--- src/rtl/sram_arb_if.sv ---
// One requester port of the SRAM arbiter: request handshake plus fixed-latency response.
// The master drives the request and holds its payload stable while ready is low.
interface sram_arb_if;
  logic        valid;
  logic        ready;
  logic        we;
  logic [22:0] addr;
  logic [63:0] wdata;
  logic        rsp_valid;
  logic        rsp_err;
  logic [63:0] rsp_rdata;

  modport master (
    output valid, we, addr, wdata,
    input  ready, rsp_valid, rsp_err, rsp_rdata
  );

  modport slave (
    input  valid, we, addr, wdata,
    output ready, rsp_valid, rsp_err, rsp_rdata
  );
endinterface

--- src/rtl/sram_arb.sv ---
// Two-port round-robin arbiter onto a single synchronous SRAM, one request per cycle.
// Every accepted request answers exactly 2 cycles later; ready is held low during reset and zero-fill.
module sram_arb #(
  parameter int unsigned ROW_DEPTH = 4096,
  parameter bit          INIT_ZERO = 1'b0
) (
  input  logic        clk,
  input  logic        rst,
  sram_arb_if.slave   p0,
  sram_arb_if.slave   p1,
  output logic        busy,
  output logic [22:0] sram_addr,
  output logic [63:0] sram_wdata,
  output logic        sram_we,
  input  logic [63:0] sram_rdata
);

  localparam int unsigned FILL_WORDS = 32 * ROW_DEPTH;
  localparam int unsigned CW         = (FILL_WORDS > 1) ? $clog2(FILL_WORDS) : 1;
  localparam logic [CW-1:0] FILL_LAST = CW'(FILL_WORDS - 1);

  typedef enum logic {ST_INIT, ST_RUN} state_e;

  typedef struct packed {
    logic vld;
    logic port;
    logic rd;
    logic err;
  } tag_t;

  state_e        state_q, state_d;
  logic [CW-1:0] cnt_q, cnt_d;
  logic          ptr_q, ptr_d;
  logic [22:0]   addr_q, addr_d;
  logic [63:0]   wdata_q, wdata_d;
  logic          we_q, we_d;
  tag_t          t1_q, t1_d, t2_q;
  logic [1:0]    rsp_vld_q, rsp_vld_d;
  logic          rsp_err_q, rsp_err_d;
  logic [63:0]   rsp_rdata_q, rsp_rdata_d;

  logic        gnt0, gnt1, run, rdy0, rdy1, acc, row_ok;
  logic        sel_we;
  logic [22:0] sel_addr;
  logic [63:0] sel_wdata;

  // Pointer port wins only under contention; a lone requester is always granted.
  assign gnt0 = p0.valid && (!p1.valid || !ptr_q);
  assign gnt1 = p1.valid && (!p0.valid || ptr_q);
  assign run  = (state_q == ST_RUN) && !rst;
  assign rdy0 = run && gnt0;
  assign rdy1 = run && gnt1;
  assign acc  = rdy0 || rdy1;

  assign sel_we    = rdy1 ? p1.we    : p0.we;
  assign sel_addr  = rdy1 ? p1.addr  : p0.addr;
  assign sel_wdata = rdy1 ? p1.wdata : p0.wdata;
  assign row_ok    = 32'(sel_addr[22:5]) < ROW_DEPTH;

  always_comb begin
    state_d = state_q;
    cnt_d   = cnt_q;
    ptr_d   = ptr_q;
    addr_d  = addr_q;
    wdata_d = wdata_q;
    we_d    = 1'b0;
    t1_d    = '0;
    case (state_q)
      ST_INIT: begin
        we_d    = 1'b1;
        addr_d  = 23'(cnt_q);
        wdata_d = '0;
        if (cnt_q == FILL_LAST) state_d = ST_RUN;
        else                    cnt_d   = cnt_q + 1'b1;
      end
      ST_RUN: begin
        if (acc) begin
          ptr_d = rdy0;
          t1_d  = '{vld: 1'b1, port: rdy1, rd: !sel_we, err: !row_ok};
          // Out-of-range rows are answered with an error but never reach the SRAM.
          if (row_ok) begin
            we_d   = sel_we;
            addr_d = sel_addr;
            if (sel_we) wdata_d = sel_wdata;
          end
        end
      end
      default: state_d = ST_RUN;
    endcase
  end

  always_comb begin
    rsp_vld_d   = {t2_q.vld && t2_q.port, t2_q.vld && !t2_q.port};
    rsp_err_d   = t2_q.vld && t2_q.err;
    rsp_rdata_d = (t2_q.vld && t2_q.rd && !t2_q.err) ? sram_rdata : '0;
  end

  always_ff @(posedge clk) begin
    if (rst) begin
      state_q     <= INIT_ZERO ? ST_INIT : ST_RUN;
      cnt_q       <= '0;
      ptr_q       <= 1'b0;
      addr_q      <= '0;
      wdata_q     <= '0;
      we_q        <= 1'b0;
      t1_q        <= '0;
      t2_q        <= '0;
      rsp_vld_q   <= '0;
      rsp_err_q   <= 1'b0;
      rsp_rdata_q <= '0;
    end else begin
      state_q     <= state_d;
      cnt_q       <= cnt_d;
      ptr_q       <= ptr_d;
      addr_q      <= addr_d;
      wdata_q     <= wdata_d;
      we_q        <= we_d;
      t1_q        <= t1_d;
      t2_q        <= t1_q;
      rsp_vld_q   <= rsp_vld_d;
      rsp_err_q   <= rsp_err_d;
      rsp_rdata_q <= rsp_rdata_d;
    end
  end

  assign busy       = (state_q == ST_INIT);
  assign sram_addr  = addr_q;
  assign sram_wdata = wdata_q;
  assign sram_we    = we_q;

  assign p0.ready     = rdy0;
  assign p1.ready     = rdy1;
  assign p0.rsp_valid = rsp_vld_q[0];
  assign p1.rsp_valid = rsp_vld_q[1];
  assign p0.rsp_err   = rsp_vld_q[0] && rsp_err_q;
  assign p1.rsp_err   = rsp_vld_q[1] && rsp_err_q;
  assign p0.rsp_rdata = rsp_vld_q[0] ? rsp_rdata_q : '0;
  assign p1.rsp_rdata = rsp_vld_q[1] ? rsp_rdata_q : '0;

endmodule

--- src/flat_wrapper.sv ---
// flat-port wrapper written by rule: the top's interface ports become plain ports
module sram_arb_flat 
#(
  parameter int unsigned ROW_DEPTH = 4096,
  parameter bit          INIT_ZERO = 1'b0
)
  (clk, rst, busy, sram_addr, sram_wdata, sram_we, sram_rdata, p0_valid, p0_we, p0_addr, p0_wdata, p0_ready, p0_rsp_valid, p0_rsp_err, p0_rsp_rdata, p1_valid, p1_we, p1_addr, p1_wdata, p1_ready, p1_rsp_valid, p1_rsp_err, p1_rsp_rdata);
  sram_arb_if p0_i ();
  sram_arb_if p1_i ();
  input  logic clk;
  input  logic rst;
  output logic busy;
  output logic [22:0] sram_addr;
  output logic [63:0] sram_wdata;
  output logic sram_we;
  input  logic [63:0] sram_rdata;
  input wire logic [$bits(p0_i.valid)-1:0] p0_valid;
  input wire logic [$bits(p0_i.we)-1:0] p0_we;
  input wire logic [$bits(p0_i.addr)-1:0] p0_addr;
  input wire logic [$bits(p0_i.wdata)-1:0] p0_wdata;
  output wire logic [$bits(p0_i.ready)-1:0] p0_ready;
  output wire logic [$bits(p0_i.rsp_valid)-1:0] p0_rsp_valid;
  output wire logic [$bits(p0_i.rsp_err)-1:0] p0_rsp_err;
  output wire logic [$bits(p0_i.rsp_rdata)-1:0] p0_rsp_rdata;
  input wire logic [$bits(p1_i.valid)-1:0] p1_valid;
  input wire logic [$bits(p1_i.we)-1:0] p1_we;
  input wire logic [$bits(p1_i.addr)-1:0] p1_addr;
  input wire logic [$bits(p1_i.wdata)-1:0] p1_wdata;
  output wire logic [$bits(p1_i.ready)-1:0] p1_ready;
  output wire logic [$bits(p1_i.rsp_valid)-1:0] p1_rsp_valid;
  output wire logic [$bits(p1_i.rsp_err)-1:0] p1_rsp_err;
  output wire logic [$bits(p1_i.rsp_rdata)-1:0] p1_rsp_rdata;
  assign p0_i.valid = p0_valid;
  assign p0_i.we = p0_we;
  assign p0_i.addr = p0_addr;
  assign p0_i.wdata = p0_wdata;
  assign p0_ready = p0_i.ready;
  assign p0_rsp_valid = p0_i.rsp_valid;
  assign p0_rsp_err = p0_i.rsp_err;
  assign p0_rsp_rdata = p0_i.rsp_rdata;
  assign p1_i.valid = p1_valid;
  assign p1_i.we = p1_we;
  assign p1_i.addr = p1_addr;
  assign p1_i.wdata = p1_wdata;
  assign p1_ready = p1_i.ready;
  assign p1_rsp_valid = p1_i.rsp_valid;
  assign p1_rsp_err = p1_i.rsp_err;
  assign p1_rsp_rdata = p1_i.rsp_rdata;
  sram_arb #(.ROW_DEPTH(ROW_DEPTH), .INIT_ZERO(INIT_ZERO)) u_core (.clk(clk), .rst(rst), .p0(p0_i), .p1(p1_i), .busy(busy), .sram_addr(sram_addr), .sram_wdata(sram_wdata), .sram_we(sram_we), .sram_rdata(sram_rdata));
endmodule
--- config.mk ---
export PLATFORM = ihp-sg13g2
export DESIGN_NAME = sram_arb_flat
export DESIGN_NICKNAME = d
export VERILOG_FILES = /design/src/rtl/sram_arb_if.sv /design/src/rtl/sram_arb.sv /design/src/flat_wrapper.sv
export SDC_FILE = /design/constraint.sdc
export NUM_CORES = 1
export LEC_CHECK = 0
export BUFFER_PORTS_ARGS = -buffer_cell sg13g2_buf_4
export CAP_MARGIN = 10
export CELL_PAD_IN_SITES_DETAIL_PLACEMENT = 0
export CELL_PAD_IN_SITES_GLOBAL_PLACEMENT = 1
export CORE_MARGIN = 25
export CORE_UTILIZATION = 25
export CTS_CLUSTER_SIZE = 7
export DETAILED_ROUTE_END_ITERATION = 7
export PLACE_DENSITY = 0.63
export SLEW_MARGIN = 20
export SYNTH_ARGS = -nofsm -noshare
export SYNTH_HDL_FRONTEND = slang
export SYNTH_SLANG_ARGS = --single-unit
--- constraint.sdc ---
create_clock -name clk -period 1.7 [get_ports clk]
set_clock_uncertainty 0.15 [all_clocks]
set_input_delay 0.34 -clock clk [delete_from_list [all_inputs] [get_ports clk]]
set_output_delay 0.34 -clock clk [all_outputs]
set_load 0.005 [all_outputs]
# Word-level counts from Yosys, hierarchy flattened
# Cells that the tools add are included.
[word_totals]
register_bits = 182
in_bits = 244
output_inout_bits = 223
word_cells = 75
[op_classes]
addsub = 1
magnitude_cmp = 1
eq_ne = 4
mux = 17
bitwise = 4
reduce_logical = 31
[ops]
columns = ["op", "n"]
rows = [
  ["64-bit two-way mux", 6],
  ["64-bit one-hot mux with 2 select lines", 1],
  ["23-bit two-way mux", 3],
  ["23-bit one-hot mux with 2 select lines", 1],
  ["18-bit by 13-bit less-than comparator with 1-bit output, second input constant", 1],
  ["17-bit by 1-bit adder with 17-bit output, second input constant", 1],
  ["17-bit == test, second input constant", 1],
  ["1-bit logical AND", 12],
  ["1-bit logical NOT", 8],
  ["2-bit != test, second input constant", 3],
  ["2-bit AND reduction", 3],
  ["2-bit OR reduction", 3],
  ["1-bit two-way mux", 4],
  ["4-bit two-way mux", 1],
  ["1-bit inverter", 4],
  ["1-bit logical OR", 3],
  ["3-bit AND reduction", 1],
  ["3-bit OR reduction", 1],
  ["1-bit one-hot mux with 2 select lines", 1],
]

# Longest topological paths before layout
# Gate-level depths: netlist (run 1).
[depth]
ltp_word = 9
depth_mapped = 11
ltp_nobuf = 6

# Worst setup path after synthesis (run 1)
# Ideal clock, no wire load.
[synth_timing]
kind = "input-to-reg"
startpoint = "in rst"
endpoint = "reg u_core.wdata_q[10] (netlist: u_core.sram_wdata[10])"
setup_ps = 127
arrival_ps = 1293
required_ps = 1423
slack_ps = 130
path_stages = 11
n_path_buf = 6
path_cell_list = "buf_2 > nor2b_2 > buf_4 > nand3_1 > buf_4 > mux2_1 > buf_2 > buf_4 > buf_2 > nand3_1 > o21ai_1"
[synth_via]
elab_chain_len = 8
elab_cells_between_ends = 17
classes_between = "1 x order compare; 3 x eq/ne; 7 x mux; 6 x reduce/logical"
[synth_rtl]
columns = ["item", "line", "source"]
rows = [
  ["from (decl)", "flat_wrapper.sv:11", "input logic rst;"],
  ["parallel branches: the longest is 8 deep, another holds 18-bit by 13-bit less-than comparator with 1-bit output", "n/a", ""],
  ["to (signal assigned)", "sram_arb.sv:116", "wdata_q <= wdata_d;"],
  ["to (decl)", "sram_arb.sv:35", "logic [63:0] wdata_q, wdata_d;"],
]
# Parallel ways; which one is timed is not known. The select of a mux whose other input is x is not followed.
# A chain may end at the register's enable or synchronous reset.

# Worst setup path after layout (run 1)
[layout_timing]
startpoint = "reg u_core.rsp_vld_q[0]"
endpoint = "out p0_rsp_rdata[31]"
[layout_via]
elab_chain_len = 1
[layout_rtl]
columns = ["item", "line", "source"]
rows = [
  ["from (decl)", "sram_arb.sv:38", "logic [1:0] rsp_vld_q, rsp_vld_d;"],
  ["from (signal assigned)", "sram_arb.sv:120", "rsp_vld_q <= rsp_vld_d;"],
  ["64-bit two-way mux", "sram_arb.sv:137", "assign p0.rsp_rdata = rsp_vld_q[0] ? rsp_rdata_q : '0;"],
  ["to (decl)", "flat_wrapper.sv:24", "output wire logic [$bits(p0_i.rsp_rdata)-1:0] p0_rsp_rdata;"],
]
# Every way passes these cells.

==> metrics.cfg, run 1 <==
[outcome]
status=complete, but fails checks
violations=fanout limit

[layout]
drive_gt1_share_pct=33.1
finalInstanceArea_um2=27800
fill_cells=3973
regArea_um2=8920
multi_input_area_um2=6640
nets=1996
area_growth_pct=68.9
fin_util_pct=42.9

[timing]
setup_violations=0
drv_fanout=1
timing.final.hold_violations=0
finalCritPeriodShare_pct=94.8
rsz0062_at_grt=false
fin_crit_ns=1.61
drv_slew=0
worst_slew_pin_slew_ns=0.225
setup_ws_ns=0.0884
fmax_ghz=0.621
hold_ws_ns=0.0392
relSlewSlack_pct=91.0

[synthesis]
synthesis.area_um2=16400
ys_types=34
ys_seq_elements=182
yosys_warnings=1
avgSynthCellArea_um2=17.6
seq_area_frac_synth_pct=54.2
synthFlopType=dfrbpq_1
postSynthCellCount=935

[detailed_routing]
dr_wl_metal3_mm=27.5
wirelength_mm=57.6
metal2_length_mm=29.4
route.detailed.drc=0
first_pass_iters=4
wl_metal4_um=718
viasPerCell=5.02
vias=8833
avgRoutedWirePerCell_um=32.7
antenna_left=0
dr.first_iter.drc_count=358

[pwr]
p_total_w=0.0109
power_density_nw_per_um2=391
ir_drop_mv=14.6
leakage_nw=2540

[global_route]
antenna_found_initial=0
grt_max_degree=17
grt_overflow=0
use_metal4_pct=0
use_metal2_pct=18.3
grt_usage_pct=7.84
grt_first_pass_wirelength_mm=80.5
grt_pass1_vias=9760
gr-max-usage-layer=Metal2
grtUsagemetal3_pct=13.5

[place]
hpwl_mm=49.2
pre_cts_ws_ns=-0.0811
placed_area_um2=25100
gp_congestion=0.639
port_buffers=466

[setup_path]
worst_path_most_repeated_cell=buf_1
critPathKind=flop to primary output
end_kind=primary output
r2r_cells=8
slowest_delay_ns=0.25
startpoint=u_core.rsp_vld_q[0]$_SDFF_PP0_
worstPathCellList=buf_1, buf_1, and2_1, buf_4
slowest_stage=dfrbpq_2
r2r-start=u_core.ptr_q$_SDFFE_PP0P_
worstPathMaxFanout=7
cp.required_ns=1.21
arrival_ns=1.12
cp-start-kind=flop

[floorplanning]
num_rows=67
dieArea_um2=93900
coreArea_um2=64800
die_y_um=307
die_w_um=307
taps=0
num_io_pins=467
start_util_pct=25.4

[clock_tree]
clk_pin_slew_ns=0.03
cts_buffer_depth=3
clock_latency_ns=0.38
cts-htree-levels=5
clock-root-buffer=buf_8
clock-sinks=182
cts_made_buffers=49
cts_tree=done

[min_path]
hp-start=p0_we
min_path_type=primary input to flop
worstHoldPathCells=3

[flow_run]
cap_violations=0

[metal layers]
layer	vias up	share of wire, %
Metal5	-	0
Metal4	0	1.2
Metal3	93	48
Metal2	3986	51
Metal1	4754	-
[cell usage after synthesis (all sizes together) (5+ instances only)]
library cell	number	area (um2)
nor4	5	65.3
dfrbpq	182	8920
or2	5	45.4
a21oi	11	111
a22oi	16	174
nand3	59	535
nor2	20	145
o21ai	87	789
buf	87	822
nand4	34	370
nand2	68	494
and2	224	2030
nor2b	11	103
nor3	12	116
inv	11	61.7
mux2	66	1200
a21o	19	241
[where the power goes]
part | switching, W | total (W) | internal, W
sequential | 0.00000997 | 0.00584 | 0.00583
clock | 0.00140 | 0.00422 | 0.00281
combinational | 0.000304 | 0.000823 | 0.000518
total | 0.00172 | 0.0109 | 0.00916
[layout make-up]
type	count	share of cell area (%)
multi-input combinational	654	23.9
clock buffer	49	5.41
tie	182	4.75
clock inverter	10	0.196
timing repair buffer	672	33.4
inverter	11	0.229
antenna	1	0.0196
sequential	182	32.1
[critical path, delay by kind of cell, from the launching register on]
family | cells | cell delay [ns]
buffers and inverters | 3 | 0.37
flip-flops | 1 | 0.25
AND/OR/NAND/NOR | 1 | 0.13
[worst paths after layout]
check                                     endpoint  slack (ns)
setup / recovery                  p0_rsp_rdata[31]        0.09
hold reg to reg     u_core.rsp_vld_q[0]$_SDFF_PP0_        0.10
hold / removal           u_core.t1_q[1]$_SDFF_PP0_        0.04
setup reg to reg  u_core.sram_addr[5]$_SDFFE_PP0P_        0.21
[layout by cell type (no fill, tap or decap), types with 3 or more instances in the layout]
cell	instances
nand2b_1	3
dfrbpq_1	180
nor4_1	4
nor3_1	11
a21oi_1	9
buf_16	16
nand3_1	59
nand4_1	34
and2_1	224
nand2_1	68
nor2b_1	10
buf_4	471
buf_2	32
a21o_1	19
inv_1	19
buf_1	84
xnor2_1	4
buf_8	54
o21ai_1	87
nor2_1	20
tiehi	182
a22oi_1	16
dlygate4sd3_1	64
mux2_1	66
or4_1	3
or2_1	5
[per-stage QoR]
step,cells,TNS (ns)
final,1761,0
after CTS,1758,0
after global routing,1760,0
after floorplan,1116,0
after global placement,1634,-0.486
after detailed placement,1635,-1.55
[flip-flops by register name, summed over array words and instances (netlist names)]
name and cells:
u_core.rsp_vld_q 2, u_core.t2_q 4, u_core.rsp_err_q 1, u_core.t1_q 4
u_core.sram_wdata 64, u_core.sram_we 1, u_core.ptr_q 1, u_core.state_q 1
u_core.rsp_rdata_q 64, u_core.sram_addr 23, u_core.cnt_q 17
[logic make-up (layout without fill, tap and decap cells)]
logic type                after synthesis  in the layout  synth area share (%)
DFF                                   182            182                  54.2
xor gates and xnor gates                6              6                 0.529
buffers and inverters                  98            742                  5.37
AOI/OAI and AO/OA                     133            133                  7.99
and+or+nand+nor                       449            449                  24.6
muxes                                  66             66                  7.28
other                                   1            183                0.0441
[what timing repair did]
action,CTS,global route
setup buffers,0,2
pin swaps,0,1
setup endpoints to repair,46,40
gates resized for setup,7,6
hold endpoints to repair,64,0
hold buffers,64,0
No activity file was read; power rests on OpenSTA's default activity.
==> run 2: changes to the inputs <==
--- a/config.mk
+++ b/config.mk
@@ -10,10 +10,10 @@
 export CELL_PAD_IN_SITES_DETAIL_PLACEMENT = 0
 export CELL_PAD_IN_SITES_GLOBAL_PLACEMENT = 1
 export CORE_MARGIN = 25
-export CORE_UTILIZATION = 25
+export CORE_UTILIZATION = 37
 export CTS_CLUSTER_SIZE = 7
 export DETAILED_ROUTE_END_ITERATION = 7
-export PLACE_DENSITY = 0.63
+export PLACE_DENSITY = 0.86
 export SLEW_MARGIN = 20
 export SYNTH_ARGS = -nofsm -noshare
 export SYNTH_HDL_FRONTEND = slang
==> run 2 against run 1 <==
The run still ends with fanout limit unresolved. Final area is 0.16% lower. Worst hold slack gained 0.0044 ns. Largest cell class unchanged. Setup slack worse by 0.0032 ns. Register-to-register slack lost 0.04 ns. Non-clock buffer count up 1. Combinational power is 0.7% lower. Critical path depth unchanged. Clock power down 0.9%.
==> metrics.cfg, run 2 (synthesis gave the netlist of run 1 again) <==
[outcome]
status=complete, but fails checks
violations=fanout limit

[pwr]
ir_drop_mv=10.9
leakage_nw=1260
power_density_nw_per_um2=391

[detailed_routing]
route.detailed.drc=0
dr.first_iter.drc_count=495
vias=8935
metal2_length_mm=26.6
antenna_left=0
dr_wl_metal3_mm=26.4
viasPerCell=5.07
first_pass_iters=4
wirelength_mm=53.8
avgRoutedWirePerCell_um=30.6
wl_metal4_um=851

[floorplanning]
coreArea_um2=43700
taps=0
start_util_pct=37.6
num_io_pins=467
die_w_um=261
dieArea_um2=68000
die_y_um=261
num_rows=55

[global_route]
grt_max_degree=17
grt_usage_pct=10.2
grt_overflow=0
antenna_found_initial=0
grt_pass1_vias=9841
grt_first_pass_wirelength_mm=77.6

[flow_run]
cap_violations=0

[setup_path]
path_buf_inv=3
cp.required_ns=1.21
cp.depth=4
slowest_stage=dfrbpq_2
cp-start-kind=flop
end_kind=primary output
worstPathCellList=buf_1, buf_1, and2_1, buf_4
r2r_cells=9
critical-path-top-delay-family=buffers and inverters
slowest_delay_ns=0.24
worstPathMaxFanout=8
worst_path_most_repeated_cell=buf_1
critPathKind=flop to primary output
arrival_ns=1.12

[clock_tree]
cts_buffer_depth=3
clock-root-buffer=buf_8
cts_made_buffers=49
clock-sinks=182
cts-htree-levels=5
clk_pin_slew_ns=0.03
clock_latency_ns=0.37
cts_tree=done

[layout]
area_growth_pct=68.7
layout_common_cells=buf_4 (480), and2_1 (224), tiehi (182)
drive_gt1_share_pct=32.8
layout_commonest_cell=buf_4
diodes=0
nets=1997
fin_util_pct=63.5

[timing]
setup_violations=0
drv_fanout=1
setup_tns_ns=0
timing.final.hold_violations=0
drv_slew=0
fin_crit_ns=1.61
fmax_ghz=0.619
hold_ws_ns=0.0436
relSlewSlack_pct=89.4
worst_slew_pin_slew_ns=0.266
finalCritPeriodShare_pct=95.0

[min_path]
worstHoldPathCells=3
min_path_type=primary input to flop

[place]
hpwl_mm=44.7
port_buffers=466
gp_congestion=0.644

==> run 2: changes by cell type in the layout (fill, tap and decap cells not counted), sizes merged <==
cell         before  now
dlygate4sd3      64   65
antennanp         1    0
==> run 2: repair_timing <==
| item | 4_1_cts | 5_1_grt |
|---|---|---|
| endpoints found under the setup margin | 5 | 43 |
| resized for setup | 5 | 7 |
| endpoints found under the hold margin | 67 | 0 |
| hold buffers | 65 | 0 |
| pin swaps | 1 | 1 |
| setup buffers | 1 | 4 |
==> run 2: final timing paths <==
| path | start | to | slack [ns] |
|---|---|---|---|
| worst max-delay path | u_core.rsp_vld_q[0]$_SDFF_PP0_ | p0_rsp_rdata[9] | 0.09 |
| worst min-delay path | rst | u_core.rsp_vld_q[1]$_SDFF_PP0_ | 0.04 |
| worst max register to register | u_core.state_q$_SDFF_PP1_ | u_core.sram_wdata[45]$_SDFFE_PP0P_ | 0.17 |
| worst min register to register | u_core.t2_q[2]$_SDFF_PP0_ | u_core.rsp_vld_q[0]$_SDFF_PP0_ | 0.10 |
==> run 2: power by group <==
group / total [W] / switching (W) / internal (W)
clock network: 0.00418 / 0.00137 / 0.00281
registers: 0.00584 / 0.00000991 / 0.00583
logic: 0.000817 / 0.000298 / 0.000518
==> run 2: stage by stage <==
stage | std cells | total power [W] | setup slack, ns | area [um2]
finish | 1761 | 0.0108 | 0.0852 | 27700
global route | 1761 | 0.0112 | -0.00458 | 27700
CTS | 1757 | 0.0109 | 0.00142 | 27700
detailed placement | 1632 | 0.00659 | -0.0584 | 25000
global placement | 1631 | 0.00658 | 0.0182 | 25000
floorplan | 1116 | 0.00616 | 0.130 | 17800
==> run 2: worst register-to-register path, delay by kind of cell, from the launching register on <==
kind / cells / stage delay (ns)
buffers and inverters: 4 / 0.46
AND/OR/NAND/NOR: 3 / 0.35
AO/OA/AOI/OAI: 1 / 0.06
flip-flops: 1 / 0.18
multiplexers: 1 / 0.20
==> run 2: metal layers <==
| layer | share of wire [%] | global-route usage [%] |
|---|---|---|
| Metal5 | 0.026 | 0 |
| Metal3 | 49 | 18.0 |
| Metal2 | 49 | 23.3 |
| Metal4 | 1.6 | 0.101 |
==> run 2: area by class of cell <==
cell class | count | area, um2
inverter | 11 | 61.7
sequential | 182 | 8920
multi-input combinational | 654 | 6660
clock inverter | 10 | 54.4
fill | 2196 | 16000
tie | 182 | 1320
timing repair buffer | 673 | 9220
clock buffer | 49 | 1500
==> run 3: changes to the inputs <==
--- a/config.mk
+++ b/config.mk
@@ -13,6 +13,7 @@
 export CORE_UTILIZATION = 37
 export CTS_CLUSTER_SIZE = 7
 export DETAILED_ROUTE_END_ITERATION = 7
+export GPL_TIMING_DRIVEN = 0
 export PLACE_DENSITY = 0.86
 export SLEW_MARGIN = 20
 export SYNTH_ARGS = -nofsm -noshare
==> constraint.sdc (replaced) <==
create_clock -name clk -period 1.7 [get_ports clk]
set_clock_uncertainty 0.15 [all_clocks]
set_input_delay 0.51 -clock clk [delete_from_list [all_inputs] [get_ports clk]]
set_output_delay 0.51 -clock clk [all_outputs]
set_load 0.005 [all_outputs]
==> run 3 against run 2 <==
The run ends with fanout limit, setup timing unresolved. Sequential share of layout area decreased by 1.9 points. Core utilization increased by 4.0 points. Register-to-register slack got worse by 0.13 ns. First-iteration DRC count increased by 9.5%. Final area increased by 6.3%. Via count increased by 4.5%. Combinational power increased by 4.9%. Die area unchanged. Worst hold slack improved by 0.055 ns. Critical path depth increased by 4.
==> metrics.cfg, run 3 (synthesis gave the netlist of run 1 again) <==
[clock_tree]
clock-root-buffer=buf_8
clock-sinks=182
clock_latency_ns=0.38
cts_made_buffers=49
cts_buffer_depth=3
cts-htree-levels=5
clk_pin_slew_ns=0.03
cts_tree=done
postCtsHoldBufs=0

[pwr]
ir_drop_mv=8.73
p_total_w=0.0109
leakage_nw=1230
power_density_nw_per_um2=371

[setup_path]
timing.rr.end=u_core.sram_wdata[43]$_SDFFE_PP0P_
cp-start-kind=primary input
critPathKind=primary input to primary output
r2r_cells=11
end_kind=primary output
arrival_ns=1.13
worstPathMaxFanout=8
r2r-start=u_core.state_q$_SDFF_PP1_
r2r_setup_slack_ns=0.04
cp.required_ns=1.04

[outcome]
status=complete, but fails checks
violations=fanout limit, setup timing

[min_path]
min_path_type=flop to flop
hp-start=u_core.t2_q[2]$_SDFF_PP0_
worstHoldPathCells=1
min_to=u_core.rsp_vld_q[0]$_SDFF_PP0_

[place]
port_buffers=464
gp_congestion=0.645
placed_cells=1655
hpwl_mm=49.1

[detailed_routing]
avgRoutedWirePerCell_um=34.4
dr_wl_metal3_mm=28.1
dr.first_iter.drc_count=542
first_pass_iters=4
wl_metal4_mm=1.41
metal2_length_mm=31.0
wirelength_mm=60.6
route.detailed.drc=0
vias=9335
viasPerCell=5.29
antenna_left=0

[layout]
drive_gt1_share_pct=37.8
layout_common_cells=buf_4 (417), and2_1 (206), tiehi (182)
area_growth_pct=79.3
fin_util_pct=67.5
diodes=0
fin_cells=1764
layout_commonest_cell=buf_4
nets=2000

[flow_run]
cap_violations=0

[floorplanning]
dieArea_um2=68000
start_util_pct=37.6
die_w_um=261
coreArea_um2=43700
num_io_pins=467
num_rows=55
die_y_um=261
taps=0

[timing]
fmax_ghz=0.558
fin_crit_ns=1.79
drv_fanout=1
worst_slew_pin_slew_ns=0.229
hold_ws_ns=0.0983
setup_ws_ns=-0.0909
setup_tns_ns=-1.49
timing.final.hold_violations=0
finalCritPeriodShare_pct=105
drv_slew=0
relSlewSlack_pct=90.9
rsz0062_at_grt=true
setup_violations=79

[global_route]
grt_overflow=0
antenna_found_initial=0
grt_first_pass_wirelength_mm=82.3
grt_pass1_vias=9642
grt_usage_pct=11.1
grt_max_degree=17

## run 3: cell count changes in the layout (fill, tap and decap cells not counted), moves of 2 or more
cell,change
and2_1,-18
buf_2,+8
buf_16,+31
inv_1,-2
inv_8,+2
and2_2,+18
dlygate4sd3_1,-65
buf_8,+93
buf_4,-63
## run 3: layout make-up
type                    count  area (um2)
fillers                  2023       14200
inverters                  11        87.1
repair buffers            594        9420
multi-input cells         654        6690
clock buffers              49        1500
clock inverters            10        54.4
flip-flops and latches    182        8920
plain buffers              82        1490
tie cells                 182        1320
## run 3: report_power, final
part           total [W]  switching, W  internal [W]
Sequential       0.00583    0.00000878       0.00583
Clock            0.00424       0.00142       0.00281
Combinational   0.000857      0.000318      0.000539
## run 3: worst max path at each step
stage	depth (start not counted)	slack (ns)	start	endpoint
detailed placement	13	-0.97	p0_addr[21]	u_core.sram_wdata[36]$_SDFFE_PP0P_
global placement	8	-0.32	p1_addr[21]	u_core.sram_addr[11]$_SDFFE_PP0P_
finish	8	-0.09	rst	p1_ready
global route	6	-0.17	u_core.state_q$_SDFF_PP1_	p1_ready
CTS	9	-0.24	u_core.state_q$_SDFF_PP1_	p1_ready
floorplan	11	-0.006	rst	u_core.sram_wdata[0]$_SDFFE_PP0P_
## run 3: worst max-delay path, cell delays in order
cell     delay [ns]
buf_16         0.06
buf_8          0.08
nor2b_2        0.07
nand3_1        0.14
buf_8          0.12
buf_16         0.07
inv_8          0.02
buf_8          0.06
## run 3: what timing repair did
item	4_1_cts	5_1_grt
setup buffers	40	32
pin swaps	9	16
endpoints found under the setup margin	204	205
resized for setup	192	135
## run 3: metal layers
layer,vias up,track usage (%),part of all wire (%)
Metal3,189,19.1,46
Metal4,4,0.113,2.3
Metal1,4783,-,-
Metal2,4359,26.0,51
Metal5,-,0,0.092
## run 3: per-stage QoR
stage / area [um2] / setup slack, ns
finish: 29500 / -0.0909
global route: 29500 / -0.174
CTS: 28400 / -0.240
detailed placement: 25200 / -0.971
global placement: 24600 / -0.318
floorplan: 17900 / -0.00556
